`src/rtl/alu_rr_arbiter.sv`:
```
// Round-robin arbiter sharing one AND/XOR/NAND/ADD alu among requesters.
// The result is held in a one-entry output register tagged with the owner id.
module alu_rr_arbiter #(
    parameter int width_p    = 8,
    parameter int num_req_p  = 4,
    parameter int id_width_p = (num_req_p > 1) ? $clog2(num_req_p) : 1
) (
    input  logic                         clk_i,
    input  logic                         reset_n_i,
    input  logic [num_req_p-1:0]         v_i,
    input  logic [num_req_p*2-1:0]       sel_i,
    input  logic [num_req_p*width_p-1:0] a_i,
    input  logic [num_req_p*width_p-1:0] b_i,
    output logic [num_req_p-1:0]         yumi_o,
    output logic                         v_o,
    output logic [width_p-1:0]           data_o,
    output logic [id_width_p-1:0]        id_o,
    input  logic                         ready_i
);

    logic [id_width_p-1:0] ptr_r;
    logic [id_width_p-1:0] gnt_id;
    logic [id_width_p-1:0] cand;
    logic                  found;
    logic                  slot_free;
    int                    pos;

    logic [1:0]            op_sel;
    logic [width_p-1:0]    op_a;
    logic [width_p-1:0]    op_b;
    logic [width_p-1:0]    alu_res;

    // A result can be accepted when the slot is empty or being drained now.
    assign slot_free = ~v_o | ready_i;

    // Search ptr_r, ptr_r+1, ... ; walking downward lets the nearest win.
    always_comb begin
        found  = 1'b0;
        gnt_id = '0;
        cand   = '0;
        pos    = 0;
        for (int k = num_req_p - 1; k >= 0; k--) begin
            pos = int'(ptr_r) + k;
            if (pos >= num_req_p) begin
                pos = pos - num_req_p;
            end
            cand = id_width_p'(pos);
            if (v_i[cand]) begin
                found  = 1'b1;
                gnt_id = cand;
            end
        end
        if (!(slot_free && reset_n_i)) begin
            found = 1'b0;
        end
    end

    assign yumi_o = found ? (num_req_p'(1) << gnt_id) : '0;

    assign op_sel = sel_i[gnt_id*2 +: 2];
    assign op_a   = a_i[gnt_id*width_p +: width_p];
    assign op_b   = b_i[gnt_id*width_p +: width_p];

    // Single shared alu; ADD drops the carry-out.
    always_comb begin
        alu_res = '0;
        unique case (op_sel)
            2'b00: alu_res = op_a & op_b;
            2'b01: alu_res = op_a ^ op_b;
            2'b10: alu_res = ~(op_a & op_b);
            2'b11: alu_res = op_a + op_b;
        endcase
    end

    // Capture the granted result, advance the pointer, drain on ready.
    always_ff @(posedge clk_i or negedge reset_n_i) begin
        if (!reset_n_i) begin
            v_o    <= 1'b0;
            data_o <= '0;
            id_o   <= '0;
            ptr_r  <= '0;
        end else if (found) begin
            v_o    <= 1'b1;
            data_o <= alu_res;
            id_o   <= gnt_id;
            if (gnt_id == id_width_p'(num_req_p - 1)) begin
                ptr_r <= '0;
            end else begin
                ptr_r <= gnt_id + 1'b1;
            end
        end else if (ready_i) begin
            v_o <= 1'b0;
        end
    end

endmodule

```
`config.mk`:
```
export PLATFORM = ihp-sg13g2
export DESIGN_NAME = alu_rr_arbiter
export DESIGN_NICKNAME = d
export VERILOG_FILES = /design/src/rtl/alu_rr_arbiter.sv
export SDC_FILE = /design/constraint.sdc
export NUM_CORES = 1
export LEC_CHECK = 0
export CAP_MARGIN = 20
export CORE_MARGIN = 20
export CORE_UTILIZATION = 50
export DETAILED_ROUTE_END_ITERATION = 8
export DONT_BUFFER_PORTS = 1
export PLACE_DENSITY = 0.73
export SLEW_MARGIN = 20
export SYNTH_ARGS = -nofsm -noshare
export SYNTH_HDL_FRONTEND = slang
export SYNTH_SLANG_ARGS = --single-unit
```
`constraint.sdc`:
```
create_clock -name clk_i -period 2.55 [get_ports clk_i]
set_input_delay 0.51 -clock clk_i [delete_from_list [all_inputs] [get_ports clk_i]]
set_output_delay 0.51 -clock clk_i [all_outputs]
set_load 0.1 [all_outputs]
```
==> results of run 1 <==
-- layer usage --
| layer | track usage | vias up |
|---|---|---|
| Metal4 | 0 | 0 |
| Metal1 | - | 813 |
| Metal2 | 0.144 | 635 |
| Metal3 | 0.111 | 9 |
| Metal5 | 0 | - |
-- final timing paths --
kind | startpoint | end | slack [ns] | depth (start not counted)
min reg2reg | ptr_r[0]$_DFFE_PN0P_ | ptr_r[0]$_DFFE_PN0P_ | 0.36 | 2
min in group asynchronous | reset_n_i | ptr_r[1]$_DFFE_PN0P_ | 0.43 | 0
max | v_i[3] | data_o[4]$_DFFE_PN0P_ | 0.30 | 12
max in group asynchronous | reset_n_i | data_o[3]$_DFFE_PN0P_ | 2.10 | 0
max reg2reg | ptr_r[1]$_DFFE_PN0P_ | data_o[4]$_DFFE_PN0P_ | 0.38 | 12
min | ptr_r[0]$_DFFE_PN0P_ | ptr_r[0]$_DFFE_PN0P_ | 0.36 | 2
-- per-stage QoR --
step / util / std cells
global placement: 0.526 / 218
detailed placement: 0.526 / 218
CTS: 0.534 / 222
floorplan: - / 208
global route: 0.534 / 222
finish: 0.534 / 222
-- state kept, by name, indices dropped and copies added (netlist names) --
register / flops
v_o: 1
id_o: 2
data_o: 8
ptr_r: 2
-- Yosys cell counts (all sizes together), types with 4 or more instances --
cell type,n
inv,27
mux4,20
o21ai,20
nand2,19
nor2,19
dfrbpq,13
buf,12
a21oi,10
a221oi,9
mux2,7
nor3,7
a21o,6
a22oi,6
nand2b,6
xnor2,6
nand3,4
xor2,4
-- power by group --
part	switching, mW	internal, mW	total (mW)
clock network	0.0412	0.0445	0.0859
logic	0.464	0.474	0.938
registers	0.288	0.388	0.676
-- area by class of cell --
class                      count  share of cell area
timing repair buffer          22              0.0588
inverter                      27              0.0468
multi-input combinational    156               0.679
clock inverter                 1             0.00171
sequential                    13               0.200
clock buffer                   3              0.0137
-- critical path, cell delays in order --
cell and delay, ns:
nand3b_1 0.06, o21ai_1 0.05, a221oi_1 0.17, buf_4 0.17, buf_2 0.14, mux4_1 0.23, a21o_1 0.14, a221oi_1 0.32
nor2_1 0.15, a21o_1 0.13, a221oi_1 0.16, o21ai_1 0.07
-- layout by cell type (no fill, tap or decap), types with 7 or more instances in the layout --
| cell | netlist | routed |
|---|---|---|
| inv_1 | 26 | 27 |
| o21ai_1 | 20 | 20 |
| mux4_1 | 20 | 20 |
| nor2_1 | 18 | 18 |
| nand2_1 | 18 | 18 |
| dfrbpq_1 | 13 | 13 |
| buf_1 | 4 | 13 |
| a21oi_1 | 10 | 10 |
| a221oi_1 | 9 | 9 |
| nor3_1 | 7 | 7 |
| mux2_1 | 7 | 7 |
| buf_2 | 3 | 7 |
-- logic make-up after synthesis --
group | Yosys count | share of synthesized area
flip-flops | 13 | 0.205
buffers and inverters | 39 | 0.102
AND/OR/NAND/NOR | 68 | 0.186
multiplexers | 27 | 0.286
XOR/XNOR | 10 | 0.0467
AO/OA/AOI/OAI | 51 | 0.175
==> run summary, run 1 <==
Critical path endpoint category: register
Post-CTS Resized: 0
Final wirelength: 6550 µm
Largest net degree at the start of global routing: 15
Num CTS Buffers: 3
Placement Rows: 20
First-pass GRT wire length: 9870 µm
Placed Area: 3130 µm²
Die Ht: 119 µm
I/O pin total: 94
Worst vdd ir: 0.00241 V
Clk root buf: buf_4
Drt wl/cell: 29.5 µm
Clk slew on worst S/H paths: 0.05 ns
Synth Instances: 208
# fillers: 346
Layout Nets: 302
Power Total: 1.70 mW
Data arrival, critical path: 2.31 ns
Setup TNS: 0 ns
GR Util All Layers: 0.0628
Status: completed
Yosys top cell by area: mux4_1
Vias: 1457
Metal4 WL: 49 µm
Chip width: 119 µm
Hold-fix buffers at CTS: 0
Share of the synthesized area in the top cell type: 0.245
Vias in the first global route: 1596
Fin. Hold Viols: 0
N_taps: 0
CTS tree: done
P_leak: 187 nW
Max-fanout violation count: 0
Final WS setup: 0.296 ns
Post-route DRC: 0
Initial Utilization: 0.523
Initial DRC Count: 67
Skew final: 0.00240 ns
Seq cells post-synth: 13
Post-route ant nets: 0
Die ar.: 14100 µm²
Min Tclk post-route: 2.25 ns
FF/Latch Area: 637 µm²
Place WS: 0.112 ns
Core Box Area: 5950 µm²
Finish-stage setup viols: 0
Worst hold slack: 0.357 ns
Antenna diode count: 0
Pre-Repair DR Iteration Count: 4
Syn Nets: 287
Clock tree buffer depth: 2
Worst EP required: 2.61 ns
Worst Tran Pin Value: 0.446 ns
Top sig layer: Metal4
Slew headroom: 0.822
# port buffers: 0
Metal2 WL: 3200 µm
Crit path kind: in -> reg
Main synth FF type: dfrbpq_1
Hpwl dp: 5800 µm
Footprint of the multi-input gates: 2160 µm²
Total grt overflow: 0
Routed wl Metal3: 3310 µm
CTS Sinks: 13
F_max: 0.444 GHz
Hold WC Path Type: reg -> reg
Avg Vias per Cell: 6.56
Max Slew Vio Count: 0
Final worst path period share: 0.884
Share of cells above drive strength 1: 0.0676
Avg Inst Size Synth: 15.0 µm²
Area growth syn-to-layout: 2.16%
Sequential-to-total area share from yosys stat: 0.205
Startpoint Class: input pin
Yosys cell types: 31
Setup bufs post-CTS: 0
Initial antenna violation count: 0
Clk Latency, worst-skew pair: 0.17 ns
RSZ-0062 raised after global routing: false
Pwr dens: 535 nW/µm²
Netlist Area Pre-Place: 3110 µm²
H-tree levels: 1
Warnings from Yosys: 1
RePlAce Congestion: 0.589
Final instance area: 3180 µm²
Max-cap viol count: 0
Crit Path Max Fanout: 7
Area contributors post-synth: mux4_1 (24%), dfrbpq_1 (20%), o21ai_1 (5.8%)
No activity file was read; power rests on OpenSTA's default activity.
==> inputs of run 2 (changes only) <==
--- a/config.mk
+++ b/config.mk
@@ -10,7 +10,7 @@
 export CORE_UTILIZATION = 50
 export DETAILED_ROUTE_END_ITERATION = 8
 export DONT_BUFFER_PORTS = 1
-export PLACE_DENSITY = 0.73
+export PLACE_DENSITY = 0.64
 export SLEW_MARGIN = 20
 export SYNTH_ARGS = -nofsm -noshare
 export SYNTH_HDL_FRONTEND = slang
==> constraint.sdc (replaced) <==
create_clock -name clk_i -period 2.89 [get_ports clk_i]
set_input_delay 0.578 -clock clk_i [delete_from_list [all_inputs] [get_ports clk_i]]
set_output_delay 0.578 -clock clk_i [all_outputs]
set_load 0.1 [all_outputs]
==> run summary, run 2 (synthesis results as in run 1) <==
First-pass GRT wire length: 10400 µm
Final wirelength: 6820 µm
Area growth syn-to-layout: 2.16%
Hold WC Path Type: reg -> reg
Commonest non-fill, non-tap cell in the layout: inv_1
Sw Share: 0.470
Total grt overflow: 0
Die Ht: 119 µm
Initial antenna violation count: 0
Vias: 1503
Post-route DRC: 0
Clock tree buffer depth: 2
CTS Sinks: 13
Max-fanout violation count: 0
Setup TNS: 0 ns
Fin. Hold Viols: 0
RePlAce Congestion: 0.673
RSZ-0062 raised after global routing: false
H-tree levels: 1
Antenna diode count: 0
Routed wl Metal3: 3520 µm
Clock power frac: 0.048
Die ar.: 14100 µm²
Startpoint Class: input pin
GR Util All Layers: 0.0642
Hold-fix buffers at CTS: 0
Worst EP required: 2.93 ns
Placement Rows: 20
Final cell count without fillers: 220
NetSw: 0.717 mW
Clk root buf: buf_4
Chip width: 119 µm
Layout Nets: 300
Core Box Area: 5950 µm²
Drt wl/cell: 31.0 µm
P_leak: 187 nW
Share of cells above drive strength 1: 0.0455
Post-CTS Resized: 0
Largest Register: data_o
Critical path endpoint category: register
Internal: 0.807 mW
Hpwl dp: 6100 µm
Post-placement cell count: 216
Max Slew Vio Count: 0
Post-route ant nets: 0
Sequential power share: 0.392
Crit Path Max Fanout: 8
CTS tree: done
Max-cap viol count: 0
Slew headroom: 0.815
Vias in the first global route: 1616
# port buffers: 0
Finish-stage setup viols: 0
Min Tclk post-route: 2.57 ns
Gate power share: 0.560
Clk slew on worst S/H paths: 0.04 ns
F_max: 0.389 GHz
Initial Utilization: 0.523
Metal2 WL: 3230 µm
Pwr dens: 479 nW/µm²
Initial DRC Count: 53
Pre-Repair DR Iteration Count: 4
I/O pin total: 94
Data arrival, critical path: 2.61 ns
Final worst path period share: 0.889
Worst Tran Pin Value: 0.465 ns
Max reg flops: 8
Power Total: 1.52 mW
Setup bufs post-CTS: 0
Skew final: 0.00115 ns
Crit path kind: in -> reg
Worst vdd ir: 0.00302 V
Num CTS Buffers: 3
Largest net degree at the start of global routing: 15
Status: completed
Clk Latency, worst-skew pair: 0.17 ns
Most frequent cells in the layout: inv_1 (27), o21ai_1 (20), mux4_1 (20), nor2_1 (18), nand2_1 (18)
Largest regs: data_o x8, id_o x2, ptr_r x2
N_taps: 0
Avg Vias per Cell: 6.83
Metal4 WL: 70 µm
## run 2: cell type report
type / count / area, µm²
Timing Repair Buffer: 20 / 187
Multi-Input combinational cell: 156 / 2160
Inverter: 27 / 149
Fill cell: 352 / 2770
Clock inverter: 1 / 5.44
Sequential cell: 13 / 637
Clock buffer: 3 / 43.5
## run 2: stage by stage
stage | instance area (µm²) | worst slack (ns) | hold WS (ns) | utilization
2_1_floorplan | 3110 | 0.0760 | 0.305 | -
3_3_place_gp | 3130 | 0.225 | 0.332 | 0.526
3_5_place_dp | 3130 | 0.134 | 0.350 | 0.526
4_1_cts | 3180 | 0.309 | 0.365 | 0.534
5_1_grt | 3180 | 0.175 | 0.392 | 0.534
6_report | 3180 | 0.321 | 0.364 | 0.534
## run 2: final timing paths
check / startpoint / to / slack [ns] / cells after the start
worst min-delay path: ptr_r[0]$_DFFE_PN0P_ / ptr_r[0]$_DFFE_PN0P_ / 0.36 / 2
min in group asynchronous: reset_n_i / ptr_r[0]$_DFFE_PN0P_ / 0.50 / 0
worst max register to register: ptr_r[1]$_DFFE_PN0P_ / data_o[7]$_DFFE_PN0P_ / 0.48 / 13
worst max-delay path: v_i[3] / data_o[7]$_DFFE_PN0P_ / 0.32 / 13
max in group asynchronous: reset_n_i / data_o[3]$_DFFE_PN0P_ / 2.37 / 0
worst min register to register: ptr_r[0]$_DFFE_PN0P_ / ptr_r[0]$_DFFE_PN0P_ / 0.36 / 2
## run 2: power groups by stage
stage          clock (mW)  combinational [mW]  sequential (mW)
6_report           0.0726               0.854            0.598
5_1_grt            0.0787               0.928            0.607
4_1_cts            0.0748               0.849            0.602
3_5_place_dp            0               0.847            0.605
3_3_place_gp            0               0.815            0.603
2_1_floorplan           0               0.743            0.584
## run 2: worst max-delay path: stages
cell and delay (ns):
nand3b_1 0.06, o21ai_1 0.06, a221oi_1 0.17, buf_1 0.23, buf_2 0.21, buf_1 0.31, mux4_1 0.38, and2_1 0.12
o21ai_1 0.05, o21ai_1 0.08, nor2_2 0.10, mux2_1 0.18, o21ai_1 0.08
## run 2: metal layers
layer,track usage,vias to the layer above,share of wire
Metal4,0,0,0.010
Metal3,0.113,18,0.52
Metal1,-,814,-
Metal2,0.148,671,0.47
Metal5,0,-,0
==> inputs of run 3 (changes only) <==
--- a/config.mk
+++ b/config.mk
@@ -6,6 +6,7 @@
 export NUM_CORES = 1
 export LEC_CHECK = 0
 export CAP_MARGIN = 20
+export CORE_ASPECT_RATIO = 0.8
 export CORE_MARGIN = 20
 export CORE_UTILIZATION = 50
 export DETAILED_ROUTE_END_ITERATION = 8
==> run summary, run 3 (synthesis results as in run 1) <==
Die ar.: 14200 µm²
Routed wl Metal3: 3520 µm
Initial antenna violation count: 0
Commonest non-fill, non-tap cell in the layout: inv_1
NetSw: 0.714 mW
Reg-to-Reg Start: ptr_r[1]$_DFFE_PN0P_
Largest Register: data_o
Internal: 0.800 mW
Startpoint Class: input pin
Most frequent cells in the layout: inv_1 (27), o21ai_1 (20), mux4_1 (20), nor2_1 (18), nand2_1 (18)
Data arrival, critical path: 2.57 ns
Fin. Hold Viols: 0
Max incr delay on CP: 0.35 ns
Drt wl/cell: 31.9 µm
Chip width: 128 µm
Worst EP required: 2.93 ns
Max-fanout violation count: 0
Clk slew on worst S/H paths: 0.04 ns
Total grt overflow: 0
Sequential power share: 0.393
Crit Path Max Fanout: 8
RePlAce Congestion: 0.606
Finish-stage setup viols: 0
Initial DRC Count: 104
Largest net degree at the start of global routing: 15
Clock tree buffer depth: 2
Die Ht: 111 µm
Sw Share: 0.472
Avg Vias per Cell: 6.94
Worst hold start: ptr_r[0]$_DFFE_PN0P_
N_taps: 0
Hold-fix buffers at CTS: 0
Final instance area: 3160 µm²
Final wirelength: 7010 µm
Max Slew Vio Count: 0
Post-placement cell count: 216
Core Box Area: 5640 µm²
Skew final: 0.00229 ns
Crit. Startpoint: v_i[3]
Worst hold slack: 0.359 ns
First-pass GRT wire length: 10600 µm
Placement Rows: 17
Clk Latency, worst-skew pair: 0.17 ns
Clock power frac: 0.048
GRT Metal2 Usage: 0.152
Final WS setup: 0.367 ns
I/O pin total: 94
Metal2 WL: 3340 µm
Post-route DRC: 0
Final cell count without fillers: 220
Area growth syn-to-layout: 1.69%
Setup bufs post-CTS: 0
Worst vdd ir: 0.00273 V
Fin util: 0.561
Worst-path cell chain: nand3b_1, o21ai_1, a221oi_1, buf_1, buf_4, buf_1, mux4_1, and2_1, o21ai_1, o21ai_1, nor2_2, mux2_1, o21ai_1
Critical path endpoint category: register
Metal4 WL: 150 µm
Vias: 1526
CTS Sinks: 13
Num CTS Buffers: 3
H-tree levels: 1
Metal4 GRT Util: 0
Clk root buf: buf_4
Worst path slowest cell: a221oi_1
Share of cells above drive strength 1: 0.0455
Antenna diode count: 0
Crit-path most repeated cell: o21ai_1
Crit path kind: in -> reg
Worst Tran Pin Value: 0.450 ns
Largest regs: data_o x8, id_o x2, ptr_r x2
Place WS: 0.182 ns
# port buffers: 0
Pre-Repair DR Iteration Count: 4
Metal3 usage: 0.116
Max-cap viol count: 0
Gate power share: 0.558
Vias in the first global route: 1565
RSZ-0062 raised after global routing: false
Post-CTS Resized: 0
Setup TNS: 0 ns
Final worst path period share: 0.873
Layer with the highest usage: Metal2
Power Total: 1.51 mW
P_leak: 167 nW
GR Util All Layers: 0.0660
Layout Nets: 300
Min Tclk post-route: 2.52 ns
Pwr dens: 478 nW/µm²
Initial Utilization: 0.551
F_max: 0.396 GHz
Hpwl dp: 6260 µm
Slew headroom: 0.820
Hold WC Path Type: reg -> reg
Placed Area: 3120 µm²
Post-route ant nets: 0
CTS tree: done
Status: completed
Max reg flops: 8
==> run 3: cell types whose count changed in the layout (fill, tap and decap cells not counted) <==
cell   before  now
buf_2       1    2
buf_8       2    1
==> run 3: worst max-delay path: cells and delay by family <==
kind	cells	cell delay [ns]
buffers and inverters	3	0.67
AOI/OAI and AO/OA	5	0.64
muxes	2	0.41
and+or+nand+nor	3	0.28
==> run 3: worst paths after layout <==
kind,end,slack (ns),cells past startpoint
max,data_o[7]$_DFFE_PN0P_,0.37,13
min,ptr_r[0]$_DFFE_PN0P_,0.36,2
max reg2reg,data_o[7]$_DFFE_PN0P_,0.52,13
min reg2reg,ptr_r[0]$_DFFE_PN0P_,0.36,2
max in group asynchronous,data_o[4]$_DFFE_PN0P_,2.37,0
min in group asynchronous,data_o[1]$_DFFE_PN0P_,0.50,0
==> run 3: routing by layer <==
layer   vias up  share of wire
Metal4        0          0.021
Metal2      686           0.48
Metal1      809              -
Metal5        -              0
Metal3       31           0.50
==> run 3: final cells by class <==
type	count	area (µm²)
timing repair buffer	20	172
fill	329	2480
clock buffer	3	43.5
inverter	27	149
sequential	13	637
multi-input combinational	156	2160
clock inverter	1	5.44
==> run 3: power groups by stage <==
| stage | clock network, mW | registers [mW] | logic [mW] |
|---|---|---|---|
| floorplan | 0 | 0.584 | 0.743 |
| global placement | 0 | 0.603 | 0.812 |
| detailed placement | 0 | 0.606 | 0.840 |
| CTS | 0.0761 | 0.602 | 0.842 |
| global route | 0.0857 | 0.608 | 0.921 |
| finish | 0.0734 | 0.596 | 0.845 |
